This design was run with modified .lib files in place of the original ASAP7 PDK's. Gate delays, capacitances and power were changed (see the excerpt below), so these are not the results of the original ASAP7. The PDK's .lef, .gds and wire RC files are unchanged.

File: src/rtl/demux_lane_writer.sv
// Steers a single tagged data stream into lane_count one-deep holding registers,
// each with its own valid/ready handshake, plus a sticky range error and a word counter.
module demux_lane_writer #(
    parameter int choice_size = 2,
    parameter int lane_count  = 4,
    parameter int data_size   = 5,
    parameter int count_size  = 8
) (
    input  logic                                  clk,
    input  logic                                  rst_n,
    input  logic                                  enable,
    input  logic                                  in_valid,
    output logic                                  in_ready,
    input  logic [choice_size-1:0]                choice,
    input  logic [data_size-1:0]                  data_in,
    output logic [lane_count-1:0]                 out_valid,
    input  logic [lane_count-1:0]                 out_ready,
    output logic [lane_count-1:0][data_size-1:0]  data_out,
    output logic                                  err,
    input  logic                                  err_clear,
    output logic [count_size-1:0]                 xfer_count
);

    // One extra bit so lane_count == 2**choice_size compares correctly.
    localparam logic [choice_size:0] lane_limit = (choice_size + 1)'(lane_count);

    logic                  out_of_range;
    logic                  accept;
    logic                  accept_in_range;
    logic                  accept_dropped;
    logic [lane_count-1:0] lane_sel;
    logic [lane_count-1:0] lane_can_take;
    logic                  target_can_take;

    logic                  err_d, err_q;
    logic [count_size-1:0] count_d, count_q;

    assign out_of_range    = ({1'b0, choice} >= lane_limit);
    assign target_can_take = |(lane_sel & lane_can_take);
    assign in_ready        = enable && (out_of_range || target_can_take);
    assign accept          = in_valid && in_ready;
    assign accept_in_range = accept && !out_of_range;
    assign accept_dropped  = accept && out_of_range;

    generate
        for (genvar gi = 0; gi < lane_count; gi++) begin : g_lane
            logic                 valid_d, valid_q;
            logic [data_size-1:0] data_d, data_q;
            logic                 load;
            logic                 drain;

            assign lane_sel[gi]      = (choice == choice_size'(gi));
            assign lane_can_take[gi] = !valid_q || out_ready[gi];
            assign load              = accept_in_range && lane_sel[gi];
            assign drain             = valid_q && out_ready[gi];

            // A refill on the same edge as a drain keeps the lane full.
            always_comb begin
                valid_d = valid_q;
                data_d  = data_q;
                if (load) begin
                    valid_d = 1'b1;
                    data_d  = data_in;
                end else if (drain) begin
                    valid_d = 1'b0;
                end
            end

            always_ff @(posedge clk or negedge rst_n) begin
                if (!rst_n) begin
                    valid_q <= 1'b0;
                    data_q  <= '0;
                end else begin
                    valid_q <= valid_d;
                    data_q  <= data_d;
                end
            end

            assign out_valid[gi] = valid_q;
            assign data_out[gi]  = data_q;
        end
    endgenerate

    // A dropped word on the same edge as a clear leaves the flag set.
    always_comb begin
        err_d = err_q;
        if (err_clear) begin
            err_d = 1'b0;
        end
        if (accept_dropped) begin
            err_d = 1'b1;
        end
    end

    always_comb begin
        count_d = count_q;
        if (accept_in_range) begin
            count_d = count_q + count_size'(1);
        end
    end

    always_ff @(posedge clk or negedge rst_n) begin
        if (!rst_n) begin
            err_q   <= 1'b0;
            count_q <= '0;
        end else begin
            err_q   <= err_d;
            count_q <= count_d;
        end
    end

    assign err        = err_q;
    assign xfer_count = count_q;

endmodule

File: config.mk
export PLATFORM = asap7
export DESIGN_NAME = demux_lane_writer
export DESIGN_NICKNAME = d
export VERILOG_FILES = /design/src/rtl/demux_lane_writer.sv
export SDC_FILE = /design/constraint.sdc
export NUM_CORES = 1
export LEC_CHECK = 0
export BUFFER_PORTS_ARGS = -buffer_cell BUFx2_ASAP7_75t_R
export CORE_MARGIN = 1
export CORE_UTILIZATION = 58
export CORNER = TC
export CTS_BUF_LIST = BUFx4_ASAP7_75t_R
export DETAILED_ROUTE_END_ITERATION = 8
export PLACE_DENSITY = 0.9
export SLEW_MARGIN = 5
export SYNTH_ARGS = -nofsm -noshare
export SYNTH_HDL_FRONTEND = slang
export SYNTH_SLANG_ARGS = --single-unit
export TC_NLDM_LIB_FILES = /design/modified/asap7sc7p5t_AO_RVT_TT_nldm_211120.lib /design/modified/asap7sc7p5t_INVBUF_RVT_TT_nldm_220122.lib /design/modified/asap7sc7p5t_OA_RVT_TT_nldm_211120.lib /design/modified/asap7sc7p5t_SIMPLE_RVT_TT_nldm_211120.lib /design/modified/asap7sc7p5t_SEQ_RVT_TT_nldm_220123.lib
export TNS_END_PERCENT = 100
File: constraint.sdc
# times in ps, capacitances in fF
create_clock -name clk -period 450 [get_ports clk]
set_input_delay 135 -clock clk [delete_from_list [all_inputs] [get_ports clk]]
set_output_delay 135 -clock clk [all_outputs]
set_load 2 [all_outputs]
File: asap7_excerpts/config.mk
# Excerpt of asap7/config.mk
# A value set with ?= is a default, which the design's own settings replace.
export DONT_USE_CELLS          = *x1p*_ASAP7* *xp*_ASAP7*
export DONT_USE_CELLS          += SDF* ICG*
export IO_PLACER_H             ?= M4
export IO_PLACER_V             ?= M5
export MIN_ROUTING_LAYER       ?= M2
export MIN_CLK_ROUTING_LAYER   ?= M4
export MAX_ROUTING_LAYER       ?= M7
File: asap7_excerpts/tech.lef
# Excerpt of asap7/lef/asap7_tech_1x_201209.lef
LAYER M1
  TYPE ROUTING ;
  DIRECTION VERTICAL ;
  PITCH 0.036 ;
  WIDTH 0.018 ;
END M1
LAYER M2
  TYPE ROUTING ;
  DIRECTION HORIZONTAL ;
  WIDTH 0.018 ;
  PITCH 0.045 0.036 ;
END M2
LAYER M3
  TYPE ROUTING ;
  DIRECTION VERTICAL ;
  PITCH 0.036 ;
  WIDTH 0.018 ;
END M3
LAYER M4
  TYPE ROUTING ;
  DIRECTION HORIZONTAL ;
  PITCH 0.048 ;
  WIDTH 0.024 ;
END M4
LAYER M5
  TYPE ROUTING ;
  DIRECTION VERTICAL ;
  PITCH 0.048 ;
  WIDTH 0.024 ;
END M5
LAYER M6
  TYPE ROUTING ;
  DIRECTION HORIZONTAL ;
  PITCH 0.064 ;
  WIDTH 0.032 ;
END M6
LAYER M7
  TYPE ROUTING ;
  DIRECTION VERTICAL ;
  PITCH 0.064 ;
  WIDTH 0.032 ;
  TYPE ROUTING ;
  DIRECTION VERTICAL ;
END M7
# Excerpt of asap7/lef/asap7sc7p5t_28_R_1x_220121a.lef
SITE asap7sc7p5t
  CLASS CORE ;
  SIZE 0.054 BY 0.270 ;
END asap7sc7p5t
File: asap7_excerpts/setRC.tcl
# Excerpt of asap7/setRC.tcl
# Resistance in kohm and capacitance in fF, per um of wire. Final timing uses extracted values instead.
set_layer_rc -layer M2 -resistance 4.62311E-02 -capacitance 1.84542E-01
set_layer_rc -layer M3 -resistance 3.63251E-02 -capacitance 1.53955E-01
set_layer_rc -layer M4 -resistance 2.03083E-02 -capacitance 1.89434E-01
set_layer_rc -layer M5 -resistance 1.93005E-02 -capacitance 1.71593E-01
set_layer_rc -layer M6 -resistance 1.18619E-02 -capacitance 1.76146E-01
set_layer_rc -layer M7 -resistance 1.25311E-02 -capacitance 1.47030E-01
set_wire_rc -signal -resistance 3.23151E-02 -capacitance 1.73323E-01
set_wire_rc -clock -resistance 5.13971E-02 -capacitance 1.44549E-01
File: asap7_excerpts/modified/cells.lib
/* modified .lib: these are not the original PDK's values */
/* Excerpt of the modified library that the flow read. Cells: for some kinds of gate, the type with
   the most total area after synthesis of run 1. It also covers part of the worst setup path after
   layout of run 1. Some of that path's arcs have their delay table, with only the index points near
   the path's slews and loads. Of an arc's conditions, only those that set its delay on the path are
   kept. The other tables are samples, cut to their first index points. Units and nominal
   conditions, the same in each file, are given once. Everything else is left out. */
/* /design/modified/asap7sc7p5t_AO_RVT_TT_nldm_211120.lib (modified) */
library (asap7sc7p5t_AO_RVT_TT_nldm_211120) {
  delay_model : table_lookup;
  capacitive_load_unit (1,ff);
  leakage_power_unit : "1pW";
  time_unit : "1ps";
  voltage_unit : "1V";
  input_threshold_pct_fall : 50;
  input_threshold_pct_rise : 50;
  nom_voltage : 0.7;
  output_threshold_pct_fall : 50;
  output_threshold_pct_rise : 50;
  slew_lower_threshold_pct_fall : 10;
  slew_lower_threshold_pct_rise : 10;
  slew_upper_threshold_pct_fall : 90;
  slew_upper_threshold_pct_rise : 90;
  lu_table_template (delay_template_7x7_x1) {
    variable_1 : input_net_transition;
    variable_2 : total_output_net_capacitance;
  }
  power_lut_template (power_template_7x7_x1) {
    variable_1 : input_transition_time;
    variable_2 : total_output_net_capacitance;
  }
  cell (AO21x1_ASAP7_75t_R) {
    area : 0.08748;
    leakage_power () {
      value : 111.626;
    }
    pin (Y) {
      direction : output;
      function : "(A1 * A2) + (B)";
      max_capacitance : 46.08;
      timing () {
        related_pin : "A1";
        timing_sense : positive_unate;
        timing_type : combinational;
        cell_rise (delay_template_7x7_x1) {
          index_1 ("5, 10");
          index_2 ("0.72, 1.44, 2.88");
          values ( \
            "11.4434, 13.6894, 17.7707", \
            "12.2038, 14.4487, 18.5263" \
          );
        }
      }
      internal_power () {
        related_pin : "B";
        when : "(!A1 * !A2)";
        rise_power (power_template_7x7_x1) {
          index_1 ("5, 10, 20");
          index_2 ("0.72, 1.44");
          values ( \
            "0.093997, 0.0977672", \
            "0.0901282, 0.0936854", \
            "0.0863375, 0.0893355" \
          );
        }
      }
    }
    pin (A1) {
      direction : input;
      capacitance : 0.500422;
    }
    pin (A2) {
      direction : input;
      capacitance : 0.513018;
    }
    pin (B) {
      direction : input;
      capacitance : 0.513663;
    }
  }
}
/* /design/modified/asap7sc7p5t_INVBUF_RVT_TT_nldm_220122.lib (modified) */
library (asap7sc7p5t_INVBUF_RVT_TT_nldm_211120) {
  lu_table_template (delay_template_7x7_x1) {
    variable_1 : input_net_transition;
    variable_2 : total_output_net_capacitance;
  }
  cell (BUFx2_ASAP7_75t_R) {
    area : 0.0729;
    leakage_power () {
      value : 163.711;
    }
    pin (Y) {
      direction : output;
      function : "A";
      max_capacitance : 92.16;
      timing () {
        related_pin : "A";
        timing_sense : positive_unate;
        timing_type : combinational;
        cell_fall (delay_template_7x7_x1) {
          index_1 ("5, 10, 20");
          index_2 ("1.44, 2.88, 5.76");
          values ( \
            "11.6355, 13.5562, 16.8717", \
            "12.6972, 14.6316, 17.9475", \
            "15.0156, 16.896, 20.1698" \
          );
        }
      }
    }
    pin (A) {
      direction : input;
      capacitance : 0.480851;
    }
  }
  cell (INVx1_ASAP7_75t_R) {
    area : 0.04374;
    leakage_power () {
      value : 56.7863;
    }
    pin (Y) {
      direction : output;
      function : "!A";
      max_capacitance : 46.08;
      timing () {
        related_pin : "A";
        timing_sense : negative_unate;
        timing_type : combinational;
        cell_rise (delay_template_7x7_x1) {
          index_1 ("5, 10, 20");
          index_2 ("0.72, 1.44, 2.88");
          values ( \
            "4.00615, 5.70792, 9.03379", \
            "5.04563, 6.73722, 10.0415", \
            "6.72406, 8.85579, 12.2755" \
          );
        }
      }
    }
    pin (A) {
      direction : input;
      capacitance : 0.446348;
    }
  }
}
/* /design/modified/asap7sc7p5t_OA_RVT_TT_nldm_211120.lib (modified) */
library (asap7sc7p5t_OA_RVT_TT_nldm_211120) {
  lu_table_template (delay_template_7x7_x1) {
    variable_1 : input_net_transition;
    variable_2 : total_output_net_capacitance;
  }
  cell (OA31x2_ASAP7_75t_R) {
    area : 0.2187;
    pin (Y) {
      direction : output;
      function : "(A1 * B1) + (A2 * B1) + (A3 * B1)";
      max_capacitance : 92.16;
      timing () {
        related_pin : "B1";
        timing_sense : positive_unate;
        timing_type : combinational;
        when : "(A1 * !A2 * !A3)";
        cell_fall (delay_template_7x7_x1) {
          index_1 ("10, 20");
          index_2 ("1.44, 2.88, 5.76");
          values ( \
            "20.2667, 23.2471, 27.876", \
            "22.9928, 25.9629, 30.5947" \
          );
        }
      }
    }
    pin (A1) {
      direction : input;
      capacitance : 0.626047;
    }
    pin (A2) {
      direction : input;
      capacitance : 0.629285;
    }
    pin (A3) {
      direction : input;
      capacitance : 0.755184;
    }
    pin (B1) {
      direction : input;
      capacitance : 0.356278;
    }
  }
  cell (OAI21x1_ASAP7_75t_R) {
    area : 0.11664;
    leakage_power () {
      value : 204.524;
    }
    pin (Y) {
      direction : output;
      function : "(!A1 * !A2) + (!B)";
      max_capacitance : 46.08;
    }
    pin (A1) {
      direction : input;
      capacitance : 0.789804;
    }
    pin (A2) {
      direction : input;
      capacitance : 0.676273;
    }
    pin (B) {
      direction : input;
      capacitance : 0.88799;
    }
  }
}
/* /design/modified/asap7sc7p5t_SIMPLE_RVT_TT_nldm_211120.lib (modified) */
library (asap7sc7p5t_SIMPLE_RVT_TT_nldm_211120) {
  lu_table_template (delay_template_7x7_x1) {
    variable_1 : input_net_transition;
    variable_2 : total_output_net_capacitance;
  }
  power_lut_template (power_template_7x7_x1) {
    variable_1 : input_transition_time;
    variable_2 : total_output_net_capacitance;
  }
  cell (AND4x1_ASAP7_75t_R) {
    area : 0.10206;
    leakage_power () {
      value : 81.0725;
    }
    pin (Y) {
      direction : output;
      function : "(A * B * C * D)";
      max_capacitance : 46.08;
      timing () {
        related_pin : "D";
        timing_sense : positive_unate;
        timing_type : combinational;
        cell_fall (delay_template_7x7_x1) {
          index_1 ("10, 20");
          index_2 ("0.72, 1.44");
          values ( \
            "14.1967, 16.4072", \
            "17.1351, 19.3087" \
          );
        }
      }
    }
    pin (A) {
      direction : input;
      capacitance : 0.42218;
    }
    pin (B) {
      direction : input;
      capacitance : 0.39229;
    }
    pin (C) {
      direction : input;
      capacitance : 0.390006;
    }
    pin (D) {
      direction : input;
      capacitance : 0.403123;
    }
  }
  cell (NAND3x2_ASAP7_75t_R) {
    area : 0.2916;
    leakage_power () {
      value : 444.545;
    }
    pin (Y) {
      direction : output;
      function : "(!A) + (!B) + (!C)";
      max_capacitance : 92.16;
      timing () {
        related_pin : "A";
        timing_sense : negative_unate;
        timing_type : combinational;
        cell_rise (delay_template_7x7_x1) {
          index_1 ("5, 10, 20");
          index_2 ("1.44, 2.88, 5.76");
          values ( \
            "6.70744, 8.85077, 12.8905", \
            "7.82928, 9.98139, 14.0585", \
            "10.0944, 12.3242, 16.412" \
          );
        }
      }
    }
    pin (A) {
      direction : input;
      capacitance : 2.14151;
    }
    pin (B) {
      direction : input;
      capacitance : 2.09334;
    }
    pin (C) {
      direction : input;
      capacitance : 1.93158;
    }
  }
  cell (NOR2x1_ASAP7_75t_R) {
    area : 0.08748;
    leakage_power () {
      value : 96.0135;
    }
    pin (Y) {
      direction : output;
      function : "(!A * !B)";
      max_capacitance : 46.08;
      timing () {
        related_pin : "A";
        timing_sense : negative_unate;
        timing_type : combinational;
        cell_rise (delay_template_7x7_x1) {
          index_1 ("5, 10");
          index_2 ("0.72, 1.44");
          values ( \
            "5.98252, 7.79102", \
            "6.95173, 8.77451" \
          );
        }
      }
      internal_power () {
        related_pin : "B";
        rise_power (power_template_7x7_x1) {
          index_1 ("5, 10, 20");
          index_2 ("0.72, 1.44, 2.88");
          values ( \
            "0.16878, 0.172088, 0.174465", \
            "0.163429, 0.168519, 0.169931", \
            "0.159755, 0.162467, 0.16548" \
          );
        }
      }
    }
    pin (A) {
      direction : input;
      capacitance : 0.670911;
    }
    pin (B) {
      direction : input;
      capacitance : 0.681511;
    }
  }
  cell (OR4x1_ASAP7_75t_R) {
    area : 0.10206;
    leakage_power () {
      value : 77.2794;
    }
    pin (Y) {
      direction : output;
      function : "(A) + (B) + (C) + (D)";
      max_capacitance : 46.08;
      timing () {
        related_pin : "C";
        timing_sense : positive_unate;
        timing_type : combinational;
        cell_fall (delay_template_7x7_x1) {
          index_1 ("10, 20, 40");
          index_2 ("0.72, 1.44");
          values ( \
            "34.8008, 38.6272", \
            "36.7011, 40.5418", \
            "40.3279, 44.1563" \
          );
        }
      }
    }
    pin (A) {
      direction : input;
      capacitance : 0.435208;
    }
    pin (B) {
      direction : input;
      capacitance : 0.402854;
    }
    pin (C) {
      direction : input;
      capacitance : 0.399877;
    }
    pin (D) {
      direction : input;
      capacitance : 0.414079;
    }
  }
  cell (TIEHIx1_ASAP7_75t_R) {
    area : 0.04374;
    leakage_power () {
      value : 1.10481;
    }
    pin (H) {
      direction : output;
      function : "1";
    }
  }
  cell (XNOR2x1_ASAP7_75t_R) {
    area : 0.17496;
    leakage_power () {
      value : 309.023;
    }
    pin (Y) {
      direction : output;
      function : "(A * B) + (!A * !B)";
      max_capacitance : 46.08;
      timing () {
        related_pin : "A";
        timing_sense : positive_unate;
        timing_type : combinational;
        when : "B";
        cell_rise (delay_template_7x7_x1) {
          index_1 ("5, 10, 20");
          index_2 ("0.72, 1.44, 2.88");
          values ( \
            "15.0576, 16.7551, 19.4637", \
            "16.179, 17.8019, 20.5727", \
            "18.6245, 20.2392, 23.0425" \
          );
        }
      }
    }
    pin (A) {
      direction : input;
      capacitance : 1.51956;
    }
    pin (B) {
      direction : input;
      capacitance : 1.51635;
    }
  }
}
/* /design/modified/asap7sc7p5t_SEQ_RVT_TT_nldm_220123.lib (modified) */
library (asap7sc7p5t_SEQ_RVT_TT_nldm_220123) {
  lu_table_template (delay_template_7x7) {
    variable_1 : input_net_transition;
    variable_2 : total_output_net_capacitance;
  }
  power_lut_template (passive_power_template_7x1) {
    variable_1 : input_transition_time;
  }
  cell (DFFASRHQNx1_ASAP7_75t_R) {
    area : 0.37908;
    leakage_power () {
      value : 320.296;
    }
    pin (QN) {
      direction : output;
      function : "IQN";
      max_capacitance : 46.08;
      timing () {
        related_pin : "CLK";
        timing_sense : non_unate;
        timing_type : rising_edge;
        cell_rise (delay_template_7x7) {
          index_1 ("5, 10, 20");
          index_2 ("0.72, 1.44");
          values ( \
            "27.6944, 30.4952", \
            "28.6258, 31.4256", \
            "30.4377, 33.2469" \
          );
        }
      }
    }
    pin (CLK) {
      direction : input;
      capacitance : 0.398093;
      internal_power () {
        when : "(!D * !RESETN * !SETN * !QN)";
        rise_power (passive_power_template_7x1) {
          index_1 ("5, 10, 20");
          values ( \
            "0.165549, 0.163747, 0.160721" \
          );
        }
      }
    }
    pin (D) {
      direction : input;
      capacitance : 0.483044;
    }
    pin (RESETN) {
      direction : input;
      capacitance : 0.636219;
    }
    pin (SETN) {
      direction : input;
      capacitance : 0.928327;
    }
    ff (IQN,IQNN) {
      clear : "!SETN";
      clocked_on : "CLK";
      next_state : "!D";
      preset : "!RESETN";
    }
  }
}
Results with the modified .lib:
Yosys cells after proc, flatten, opt, wreduce, memory -nomap -nowiden --
Cells that the tools add are included.
Cells by class: muxes and demuxes 8, add/subtract/negate cells 1, bitwise gates (word level) 1, reduce and logical (&&, ||, !) cells 24, eq/ne operators 3
Operators by type and width (number):
- $logic_and 1x1->1 | 10
- $add 8x1->8 const B | 1
- $mux 1 | 8
- $reduce_bool 2->1 | 4
- $and 4x4->4 | 1
- $eq 2x2->1 const B | 2
- $logic_not 1->1 | 4
- $logic_or 1x1->1 | 4
- $reduce_or 4->1 | 1
- $eq 2x1->1 const B | 1
- $logic_not 2->1 | 1
Storage, ports and cells: input bits 16, flip-flop bits (word level) 32, logic and storage cells 46, output and inout port bits 34

Logic depth before layout (Yosys ltp) --
Gate-level depths: netlist of run 1.
word-level depth 8, gate-level depth with buffers 6, mapped depth without buffers 5

Worst setup path after synthesis of run 1 --
OpenSTA, ideal clock, no wires.
path type input port to output port, start input out_ready[0], end output in_ready, arrival 217.9 ps, stages on the path 4, slack 97.1 ps, cell sequence OR4x1 -> OA31x2 -> AND4x1 -> BUFx2
Between the ends: longest elaborated chain between the ends 4
RTL lines:
- start: declaration | RTL line 17 | input logic [lane_count-1:0] out_ready,
- $logic_or 1x1->1 | RTL line 53 | assign lane_can_take[gi] = !valid_q || out_ready[gi];
- $and 4x4->4 | RTL line 39 | assign target_can_take = |(lane_sel & lane_can_take);
- $reduce_or 4->1 | RTL line 39
- $logic_and 1x1->1 | RTL line 40 | assign in_ready = enable && (out_of_range || target_can_take);
- end: declaration | RTL line 13 | output logic in_ready,
Every way passes these cells.

Worst setup path in the final report of run 1 --
start input choice[1], end output in_ready
Between the ends: longest elaborated chain between the ends 4, elaborated cells between the ends (all ways) 7, classes of those cells eq/ne (3); bitwise (1); reduce/logical (3)
RTL lines:
- start: declaration | RTL line 14 | input logic [choice_size-1:0] choice,
- $eq 2x1->1 (tied with other cells) | RTL line 52 | assign lane_sel[gi] = (choice == choice_size'(gi));
- $and 4x4->4 * | RTL line 39
- $reduce_or 4->1 * | RTL line 39
- $logic_and 1x1->1 * | RTL line 40
Every way passes the cells marked *; elsewhere a longest branch is shown, timed or not.

Cells and area after synthesis of run 1, for the excerpt's cell types --
Cells by type:
- DFFASRHQNx1 | number 32, area of all instances 12.131 um2
- AO21x1 | number 23, area of all instances 2.012 um2
- NOR2x1 | number 20, area of all instances 1.750 um2
- INVx1 | number 37, area of all instances 1.618 um2
- BUFx2 | number 10, area of all instances 0.729 um2
- XNOR2x1 | number 3, area of all instances 0.525 um2
- AND4x1 | number 5, area of all instances 0.510 um2
- OR4x1 | number 5, area of all instances 0.510 um2
- OAI21x1 | number 3, area of all instances 0.350 um2
- NAND3x2 | number 1, area of all instances 0.292 um2
- OA31x2 | number 1, area of all instances 0.219 um2
- TIEHIx1 | number 1, area of all instances 0.044 um2
- other types (7) | number 17, area of all instances 1.691 um2
- total | number 158, area of all instances 22.380 um2

Worst setup path after layout of run 1, arc by arc --
Loads are pin plus wire capacitance. Wire resistance can move a delay away from a plain table lookup.
Start of the path: path type input port to output port, arrival at the input port 135.0 ps
Arcs:
- BUFx2 | timing arc A to Y, edge in and out fall to fall, wire delay to the input 0.0 ps, input slew 0.1 ps, output load 3.33 fF, arc delay 13.0 ps
- OR4x1 | timing arc C to Y, edge in and out fall to fall, wire delay to the input 0.1 ps, input slew 10.2 ps, output load 0.85 fF, arc delay 35.5 ps
- OA31x2 | timing arc B1 to Y, edge in and out fall to fall, wire delay to the input 0.0 ps, input slew 13.9 ps, output load 2.57 fF, arc delay 23.5 ps
- AND4x1 | timing arc D to Y, edge in and out fall to fall, wire delay to the input 0.3 ps, input slew 12.7 ps, output load 0.78 fF, arc delay 15.1 ps
- BUFx2 | timing arc A to Y, edge in and out fall to fall, wire delay to the input 0.1 ps, input slew 7.3 ps, output load 2.29 fF, arc delay 13.2 ps
End of the path: arrival 236.1 ps, required time 315.0 ps, slack 78.9 ps

Results with the modified .lib:
==> results.toml, run 1 <==
[synth]
yosys_warnings = 1
synthTopCellsByArea = "DFFASRHQNx1 (54%), AO21x1 (9.0%), NOR2x1 (7.8%), INVx1 (7.2%), BUFx2 (3.3%)"
netlist.top_cell.by_area = "DFFASRHQNx1"
synth_cell_types = 19
synth_area_um2 = 22.4
ys_ff_latch = 32
syn_inst = 158
seq_area_frac_synth_pct = 54.2
synth_top_area_share_pct = 54.2
synth_area_per_cell_um2 = 0.142

[pwr]
p_per_area_nw_per_um2 = 6820
ir_worst_vdd_v = 0.00198
clockPowerShare_pct = 19.7
comb_power_share_pct = 41.4
netSwitchingFraction_pct = 40.8
p_total_w = 0.000194
switching_power_w = 0.0000790
p_leak_nw = 19.1
intPower_w = 0.000115
power_frac_seq_pct = 38.9

[critical_path]
required_ps = 315
worstSetupStartpointType = "primary input"
criticalPathCategory = "primary input to output pin"
cp-end-kind = "output pin"
arrival_ps = 236
path_max_fanout = 6

[timing]
setup_ws_ps = 78.9
drv_slew = 0
setup_viol = 0
finalCriticalPeriod_ps = 371
skew_ps = 1.27
timing.final.crit_share_pct = 82.5
clock.fmax_mhz = 2690
worst-slew-pin-transition_ps = 79.2
rsz0062_at_grt = "false"
hold_violations = 0
timing.setup.tns_ps = 0
max_slew_margin_pct = 75.3

[floorplan]
ios = 50
rows = 22
die-area_um2 = 67.4
fp.dieH_um = 8.21
chipWidth_um = 8.21
core_um2 = 36.6
initial_core_util_pct = 61.2

[outcome]
outcome = "finished, final reports clean"

[clock_network]
cts-hold-fix-buffers = 0
cts_buffers = 5
clk_pin_slew_worst_paths_ps = 12
clockRootBuffer = "BUFx4"
cts_tree = "built"
cts_sinks = 32
clock_latency_ps = 32
cts_resized = 0
postCtsSetupRepairBufs = 0
htree_num_levels = 2
clk_path_buf_depth = 2

[worst_hold_path]
hold_path_class = "register to register"

[run]
max_cap_violations = 0

[placement]
dpl_worst_slack_ps = 79.4
port_buffers = 47
dp_hpwl_um = 293
placed_area_um2 = 27.7
gp_congestion = 0.482

[drt]
detail-route-antenna-nets = 0
drc = 0
wl_per_cell_um = 1.34
dr.pass1.iters = 3
num_vias = 1491
via_per_inst = 5.36
wirelength_um = 373
drt_iter0_drc = 35

[layout]
area_growth_pct = 26.8
stdcell_area_um2 = 28.4
layout-drive-gt1-share_pct = 27.4
antenna_cells = 0
num-nets-final = 249

[global_route]
overflow = 0
grt_usage_pct = 7.19
grt_pass1_wl_um = 622
grt_pass1_vias = 1433
grt_max_degree = 33
## cell usage after synthesis (all sizes together)
master     count
AND2           3
AND4           5
AO21          23
BUF           10
DFFASRHQN     32
INV           37
NAND2          2
NAND3          1
NOR2          20
OA31           1
OAI21          3
OR2            3
OR3            4
OR4            5
OR5            1
TIEHI          1
TIELO          1
XNOR2          6
## sequential cells by signal, summed over array words and instances, names as in the netlist
name            flops
xfer_count          8
g_lane.valid_q      4
g_lane.data_q      20
## through the flow
stage	util, %	instances	hold slack [ps]
2_1_floorplan	-	189	37.8
3_3_place_gp	75.8	270	34.8
3_5_place_dp	75.8	270	34.8
4_1_cts	77.6	278	34.8
5_1_grt	77.6	278	37.1
6_report	77.6	278	34.6
## final cells by class
type	count	area (µm²)
tie	33	1.44
clock buffer	5	0.510
multi-input combinational	77	7.81
timing repair buffer	47	3.43
tap	44	1.28
fill	191	8.19
clock inverter	3	0.146
inverter	37	1.62
sequential	32	12.1
## placed cells by master (no fill, tap or decap), types with 2 or more instances in the layout
cell          n
XNOR2x2       3
INVx1        39
OR2x2         3
XNOR2x1       3
DFFASRHQNx1  32
NAND2x1       2
AO21x1       23
OAI21x1       3
NOR2x1       20
AND4x1        5
OR4x1         5
BUFx4         5
TIEHIx1      32
BUFx2        47
AND2x2        3
OR3x1         4
## power by group through the flow
stage	sequential, W	clock [W]	combinational [W]
3_3_place_gp	0.0000758	0	0.0000793
3_5_place_dp	0.0000759	0	0.0000809
6_report	0.0000753	0.0000382	0.0000801
2_1_floorplan	0.0000736	0	0.0000569
5_1_grt	0.0000769	0.0000413	0.0000849
4_1_cts	0.0000753	0.0000391	0.0000812
## critical path, stage by stage
cell and delay (ps):
BUFx2 13, OR4x1 36, OA31x2 24, AND4x1 15, BUFx2 13
## final timing paths
kind	start	endpoint	slack [ps]	cells past startpoint
worst min-delay path	xfer_count[7]$_DFFE_PN0P_	xfer_count[7]$_DFFE_PN0P_	35	2
max in group asynchronous	rst_n	g_lane[1].data_q[0]$_DFFE_PN0P_	314	1
worst max-delay path	choice[1]	in_ready	79	5
min in group asynchronous	rst_n	g_lane[0].data_q[1]$_DFFE_PN0P_	119	1
worst max register to register	xfer_count[0]$_DFFE_PN0P_	xfer_count[7]$_DFFE_PN0P_	277	4
worst min register to register	xfer_count[7]$_DFFE_PN0P_	xfer_count[7]$_DFFE_PN0P_	35	2
## logic make-up (layout without fill, tap and decap cells)
logic type                Yosys count  in the layout  share of synthesized area (%)
xor gates and xnor gates            6              6                           4.50
AOI/OAI and AO/OA                  27             27                           11.5
DFF                                32             32                           54.2
buffers and inverters              47             92                           10.5
other                               2             33                          0.391
and+or+nand+nor                    44             44                           18.9
## layer usage
layer | part of all wire (%) | GRT usage [%] | vias to the layer above | routed length, µm
M2 | 35 | 15.0 | 779 | 131
M7 | 0 | 0 | - | 0
M1 | - | - | 592 | -
M4 | 10 | 3.75 | 32 | 39
M6 | 0 | 0 | 0 | 0
M3 | 48 | 13.5 | 88 | 178
M5 | 6.4 | 3.54 | 0 | 24
Power figures use the tool's default switching activity.
==> run 2: changes to the inputs <==
--- a/config.mk
+++ b/config.mk
@@ -7,11 +7,11 @@
 export LEC_CHECK = 0
 export BUFFER_PORTS_ARGS = -buffer_cell BUFx2_ASAP7_75t_R
 export CORE_MARGIN = 1
-export CORE_UTILIZATION = 58
+export CORE_UTILIZATION = 54
 export CORNER = TC
 export CTS_BUF_LIST = BUFx4_ASAP7_75t_R
 export DETAILED_ROUTE_END_ITERATION = 8
-export PLACE_DENSITY = 0.9
+export PLACE_DENSITY = 0.85
 export SLEW_MARGIN = 5
 export SYNTH_ARGS = -nofsm -noshare
 export SYNTH_HDL_FRONTEND = slang
==> constraint.sdc (replaced) <==
# times in ps, capacitances in fF
create_clock -name clk -period 370 [get_ports clk]
set_input_delay 111 -clock clk [delete_from_list [all_inputs] [get_ports clk]]
set_output_delay 111 -clock clk [all_outputs]
set_load 2 [all_outputs]
Results with the modified .lib:
==> results.toml, run 2 (same netlist as run 1, synthesis figures left out) <==
[timing]
hold_violations = 0
setup_viol = 0
finalCriticalPeriod_ps = 322
rsz0062_at_grt = "false"
timing.setup.tns_ps = 0
worst-slew-pin-transition_ps = 78.5
timing.final.crit_share_pct = 87.1
skew_ps = 2.33
drv_slew = 0
max_slew_margin_pct = 75.5
clock.fmax_mhz = 3100

[critical_path]
cp-end-kind = "output pin"
required_ps = 259
worstSetupStartpointType = "primary input"
critPathMostFrequentCell = "BUFx2"
critPathBufInv = 2
arrival_ps = 211
path_max_fanout = 6
max_stage_delay_ps = 36
criticalPathCategory = "primary input to output pin"
cp_cell_sequence = "BUFx2 -> OR4x1 -> OA31x2 -> AND4x1 -> BUFx2"
path_delay_family = "simple AND/OR/NAND/NOR gates"
slowest_stage = "OR4x1"

[pwr]
p_per_area_nw_per_um2 = 8390
ir_worst_vdd_v = 0.00242
p_leak_nw = 19.2

[placement]
gp_congestion = 0.481
dp_hpwl_um = 287
port_buffers = 47
dp.cells = 272

[floorplan]
fp.dieH_um = 8.44
initial_core_util_pct = 56.6
chipWidth_um = 8.44
ios = 50
core_um2 = 39.6
die-area_um2 = 71.2
rows = 23

[global_route]
grt_pass1_vias = 1421
grt_pass1_wl_um = 611
overflow = 0
grt_max_degree = 33
grt_usage_pct = 7.03

[drt]
drc = 0
via_per_inst = 5.37
wl_per_cell_um = 1.33
wirelength_um = 373
dr.pass1.iters = 2
num_vias = 1503
detail-route-antenna-nets = 0
drt_iter0_drc = 33

[clock_network]
clock_latency_ps = 33
cts_tree = "built"
cts_resized = 0
cts_buffers = 5
postCtsSetupRepairBufs = 0
htree_num_levels = 2
cts_sinks = 32
clk_pin_slew_worst_paths_ps = 13
cts-hold-fix-buffers = 0
clk_path_buf_depth = 2
clockRootBuffer = "BUFx4"

[layout]
seq_area_um2 = 12.1
largest-register = "g_lane.data_q"
multi_input_area_um2 = 7.81
antenna_cells = 0
filler_cell_count = 215
utilization_pct = 72.0
mostFrequentLayoutCell = "BUFx2"
largest_reg_flops = 20
layout_common_cells = "BUFx2 (47), INVx1 (37), DFFASRHQNx1 (32), TIEHIx1 (32), AO21x1 (23)"
layout-drive-gt1-share_pct = 28.2
num-nets-final = 249
instances_no_fill = 280
area_growth_pct = 27.3

[run]
max_cap_violations = 0

[outcome]
outcome = "finished, final reports clean"

[worst_hold_path]
hold_path_class = "register to register"
-- run 2: cell count changes in the layout (fill, tap and decap cells not counted) --
cell | previous run | this run
INVx1 | 39 | 37
INVx3 | 0 | 2
-- run 2: power by group --
group,internal (W),switching [W]
logic,0.0000456,0.0000518
registers,0.0000761,0.0000152
clock network,0.0000185,0.0000319
total,0.000140,0.0000989
-- run 2: tightest hold or removal path, delay by kind of cell, from the launching register on --
kind / cells / cell delay [ps]
XOR/XNOR: 1 / 7
buffers and inverters: 1 / 7
flip-flops: 1 / 28
-- run 2: through the flow --
step | hold slack [ps] | setup WS [ps] | area, µm² | total power (W)
6_report | 34.4 | 47.9 | 28.5 | 0.000239
5_1_grt | 35.7 | 44.8 | 28.5 | 0.000250
4_1_cts | 34.8 | 47.8 | 28.5 | 0.000241
3_5_place_dp | 34.8 | 48.2 | 27.8 | 0.000190
3_3_place_gp | 34.5 | 47.8 | 27.8 | 0.000189
2_1_floorplan | 37.8 | 65.1 | 23.7 | 0.000159
-- run 2: path summary, 6_finish.rpt --
check                                     startpoint                               to  slack [ps]  cells past startpoint
max                                        choice[1]                         in_ready          48                      5
min                        xfer_count[7]$_DFFE_PN0P_        xfer_count[7]$_DFFE_PN0P_          34                      2
max reg2reg                xfer_count[0]$_DFFE_PN0P_        xfer_count[7]$_DFFE_PN0P_         198                      4
min reg2reg                xfer_count[7]$_DFFE_PN0P_        xfer_count[7]$_DFFE_PN0P_          34                      2
max in group asynchronous                      rst_n        xfer_count[2]$_DFFE_PN0P_         259                      1
min in group asynchronous                      rst_n  g_lane[3].data_q[4]$_DFFE_PN0P_          95                      1
-- run 2: cell type report --
class | instances | area share [%]
flip-flops and latches | 32 | 42.6
repair buffers | 47 | 12.0
tie cells | 33 | 5.07
well taps | 46 | 4.71
inverters | 37 | 5.68
multi-input cells | 77 | 27.4
clock inverters | 3 | 0.716
clock buffers | 5 | 1.79
-- run 2: layer usage --
| metal | vias up | wire (µm) | track usage [%] |
|---|---|---|---|
| M1 | 592 | - | - |
| M2 | 791 | 136 | 14.8 |
| M3 | 87 | 163 | 12.3 |
| M4 | 33 | 48 | 4.32 |
| M5 | 0 | 25 | 3.78 |
| M6 | 0 | 0 | 0 |
| M7 | - | 0 | 0 |
==> run 3: changes to the inputs <==
--- a/config.mk
+++ b/config.mk
@@ -5,9 +5,10 @@
 export SDC_FILE = /design/constraint.sdc
 export NUM_CORES = 1
 export LEC_CHECK = 0
+export ABC_AREA = 1
 export BUFFER_PORTS_ARGS = -buffer_cell BUFx2_ASAP7_75t_R
 export CORE_MARGIN = 1
-export CORE_UTILIZATION = 54
+export CORE_UTILIZATION = 57
 export CORNER = TC
 export CTS_BUF_LIST = BUFx4_ASAP7_75t_R
 export DETAILED_ROUTE_END_ITERATION = 8
Results with the modified .lib:
==> results.toml, run 3 <==
[outcome]
outcome = "finished, final reports clean"

[synth]
synth_cell_types = 19
ys.flop_type = "DFFASRHQNx1"
synth_area_um2 = 30.5
seq_area_frac_synth_pct = 39.7
synth_top_area_share_pct = 39.7
synthTopCellsByArea = "DFFASRHQNx1 (40%), NOR3x1 (14%), NOR2x1 (13%), NOR2x2 (9.1%), INVx1 (5.6%)"
syn_inst = 210
netlist.top_cell.by_area = "DFFASRHQNx1"
synth_most_common_cell = "NOR2x1"
ys_ff_latch = 32
postSynth.asyncResetShare_pct = 100
yosys_warnings = 1
synth_commonest_cells = "NOR2x1 (45), INVx1 (39), DFFASRHQNx1 (32)"
synth_area_per_cell_um2 = 0.145

[timing]
hold_violations = 0
skew_ps = 1.79
setup_viol = 0
rsz0062_at_grt = "false"
setup_ws_ps = 70.9
worst-slew-pin-transition_ps = 128
timing.final.crit_share_pct = 80.8
timing.setup.tns_ps = 0
max_slew_margin_pct = 60.0
drv_slew = 0
finalCriticalPeriod_ps = 299
clock.fmax_mhz = 3340

[pwr]
clockPowerShare_pct = 17.2
p_leak_nw = 26.0
ir_worst_vdd_v = 0.00164
intPower_w = 0.000159
netSwitchingFraction_pct = 45.9
comb_power_share_pct = 49.8
power_frac_seq_pct = 33.0
switching_power_w = 0.000135
p_per_area_nw_per_um2 = 8080

[critical_path]
cp-end-kind = "output pin"
worstSetupStartpointType = "primary input"
criticalPathCategory = "primary input to output pin"
path_max_fanout = 8
required_ps = 259
arrival_ps = 188

[layout]
mostFrequentLayoutCell = "BUFx2"
largest-register = "g_lane.data_q"
layout_common_cells = "BUFx2 (47), NOR2x1 (45), INVx1 (40)"
area_growth_pct = 19.2
num-nets-final = 303
antenna_cells = 0
largest_reg_flops = 20
layout-drive-gt1-share_pct = 30.6

[clock_network]
htree_num_levels = 2
cts_resized = 0
cts_tree = "built"
clockRootBuffer = "BUFx4"
clk_path_buf_depth = 2
cts_sinks = 32
postCtsSetupRepairBufs = 0
clock_latency_ps = 33
cts_buffers = 5
clk_pin_slew_worst_paths_ps = 12
cts-hold-fix-buffers = 0

[worst_hold_path]
hold_path_class = "register to register"

[floorplan]
rows = 26
die-area_um2 = 86.8
chipWidth_um = 9.32
fp.dieH_um = 9.32
initial_core_util_pct = 59.7
core_um2 = 51.2
ios = 50

[drt]
num_vias = 1822
detail-route-antenna-nets = 0
via_per_inst = 5.36
wl_m2_um = 182
dr.pass1.iters = 3
drc = 0
wl_m3_um = 220
wirelength_um = 474
drt_iter0_drc = 48
dr_wl_m4_um = 51
wl_per_cell_um = 1.39

[placement]
dpl_worst_slack_ps = 70.9
gp_congestion = 0.502
port_buffers = 47
dp_hpwl_um = 376

[global_route]
grt_usage_pct = 7.26
grt_pass1_vias = 1797
grt_max_degree = 36
grt_pass1_wl_um = 806
overflow = 0

[run]
max_cap_violations = 0
## run 3: cell families after synthesis
logic type	Yosys count	synth area share (%)
DFF	32	39.7
other	2	0.287
buffers and inverters	50	10.1
AOI/OAI and AO/OA	14	5.16
and+or+nand+nor	106	41.5
xor gates and xnor gates	6	3.20
## run 3: power by group through the flow
stage	clock network [W]	logic [W]	registers (W)
after global routing	0.0000549	0.000156	0.0000991
after detailed placement	0	0.000148	0.0000980
after CTS	0.0000515	0.000149	0.0000973
final	0.0000507	0.000147	0.0000970
after global placement	0	0.000146	0.0000975
after floorplan	0	0.000112	0.0000959
## run 3: final cells by class
cell class                      instances  area [µm²]
Sequential cell                        32        12.1
Inverter                               42        1.92
Clock inverter                          3       0.204
Clock buffer                            5       0.510
Fill cell                             279        14.8
Tie cell                               33        1.44
Multi-Input combinational cell        126        15.2
Tap cell                               52        1.52
Timing Repair Buffer                   47        3.43
## run 3: final timing paths
| check | from | endpoint | slack [ps] | depth (start not counted) |
|---|---|---|---|---|
| max in group asynchronous | rst_n | g_lane[2].data_q[0]$_DFFE_PN0P_ | 257 | 1 |
| max reg2reg | g_lane[0].valid_q$_DFFE_PN0P_ | g_lane[2].data_q[4]$_DFFE_PN0P_ | 200 | 7 |
| min | g_lane[3].valid_q$_DFFE_PN0P_ | g_lane[3].valid_q$_DFFE_PN0P_ | 32 | 1 |
| min in group asynchronous | rst_n | xfer_count[2]$_DFFE_PN0P_ | 95 | 1 |
| min reg2reg | g_lane[3].valid_q$_DFFE_PN0P_ | g_lane[3].valid_q$_DFFE_PN0P_ | 32 | 1 |
| max | choice[0] | in_ready | 71 | 6 |
## run 3: per-stage QoR
step | hold WS (ps) | util (%) | total power, W | instances | area, µm²
3_5_place_dp | 32.3 | 69.7 | 0.000246 | 332 | 35.7
6_report | 32.3 | 71.1 | 0.000294 | 340 | 36.4
4_1_cts | 32.3 | 71.1 | 0.000297 | 340 | 36.4
2_1_floorplan | 30.7 | - | 0.000208 | 241 | 31.9
5_1_grt | 33.0 | 71.1 | 0.000310 | 340 | 36.4
3_3_place_gp | 32.0 | 69.7 | 0.000243 | 332 | 35.7
## run 3: metal layers
layer  GRT usage [%]  share of wire [%]  vias up
M3              14.3                 46       97
M7                 0                  0        -
M6                 0                  0        0
M4              3.47                 11       26
M2              15.4                 38      961
M1                 -                  -      738
M5              2.50                4.0        0
## run 3: critical path, cell delays in order
cell	delay (ps)
BUFx2	16
NAND2x2	18
NOR2x2	8
NOR2x1	7
AOI21x1	10
BUFx2	15
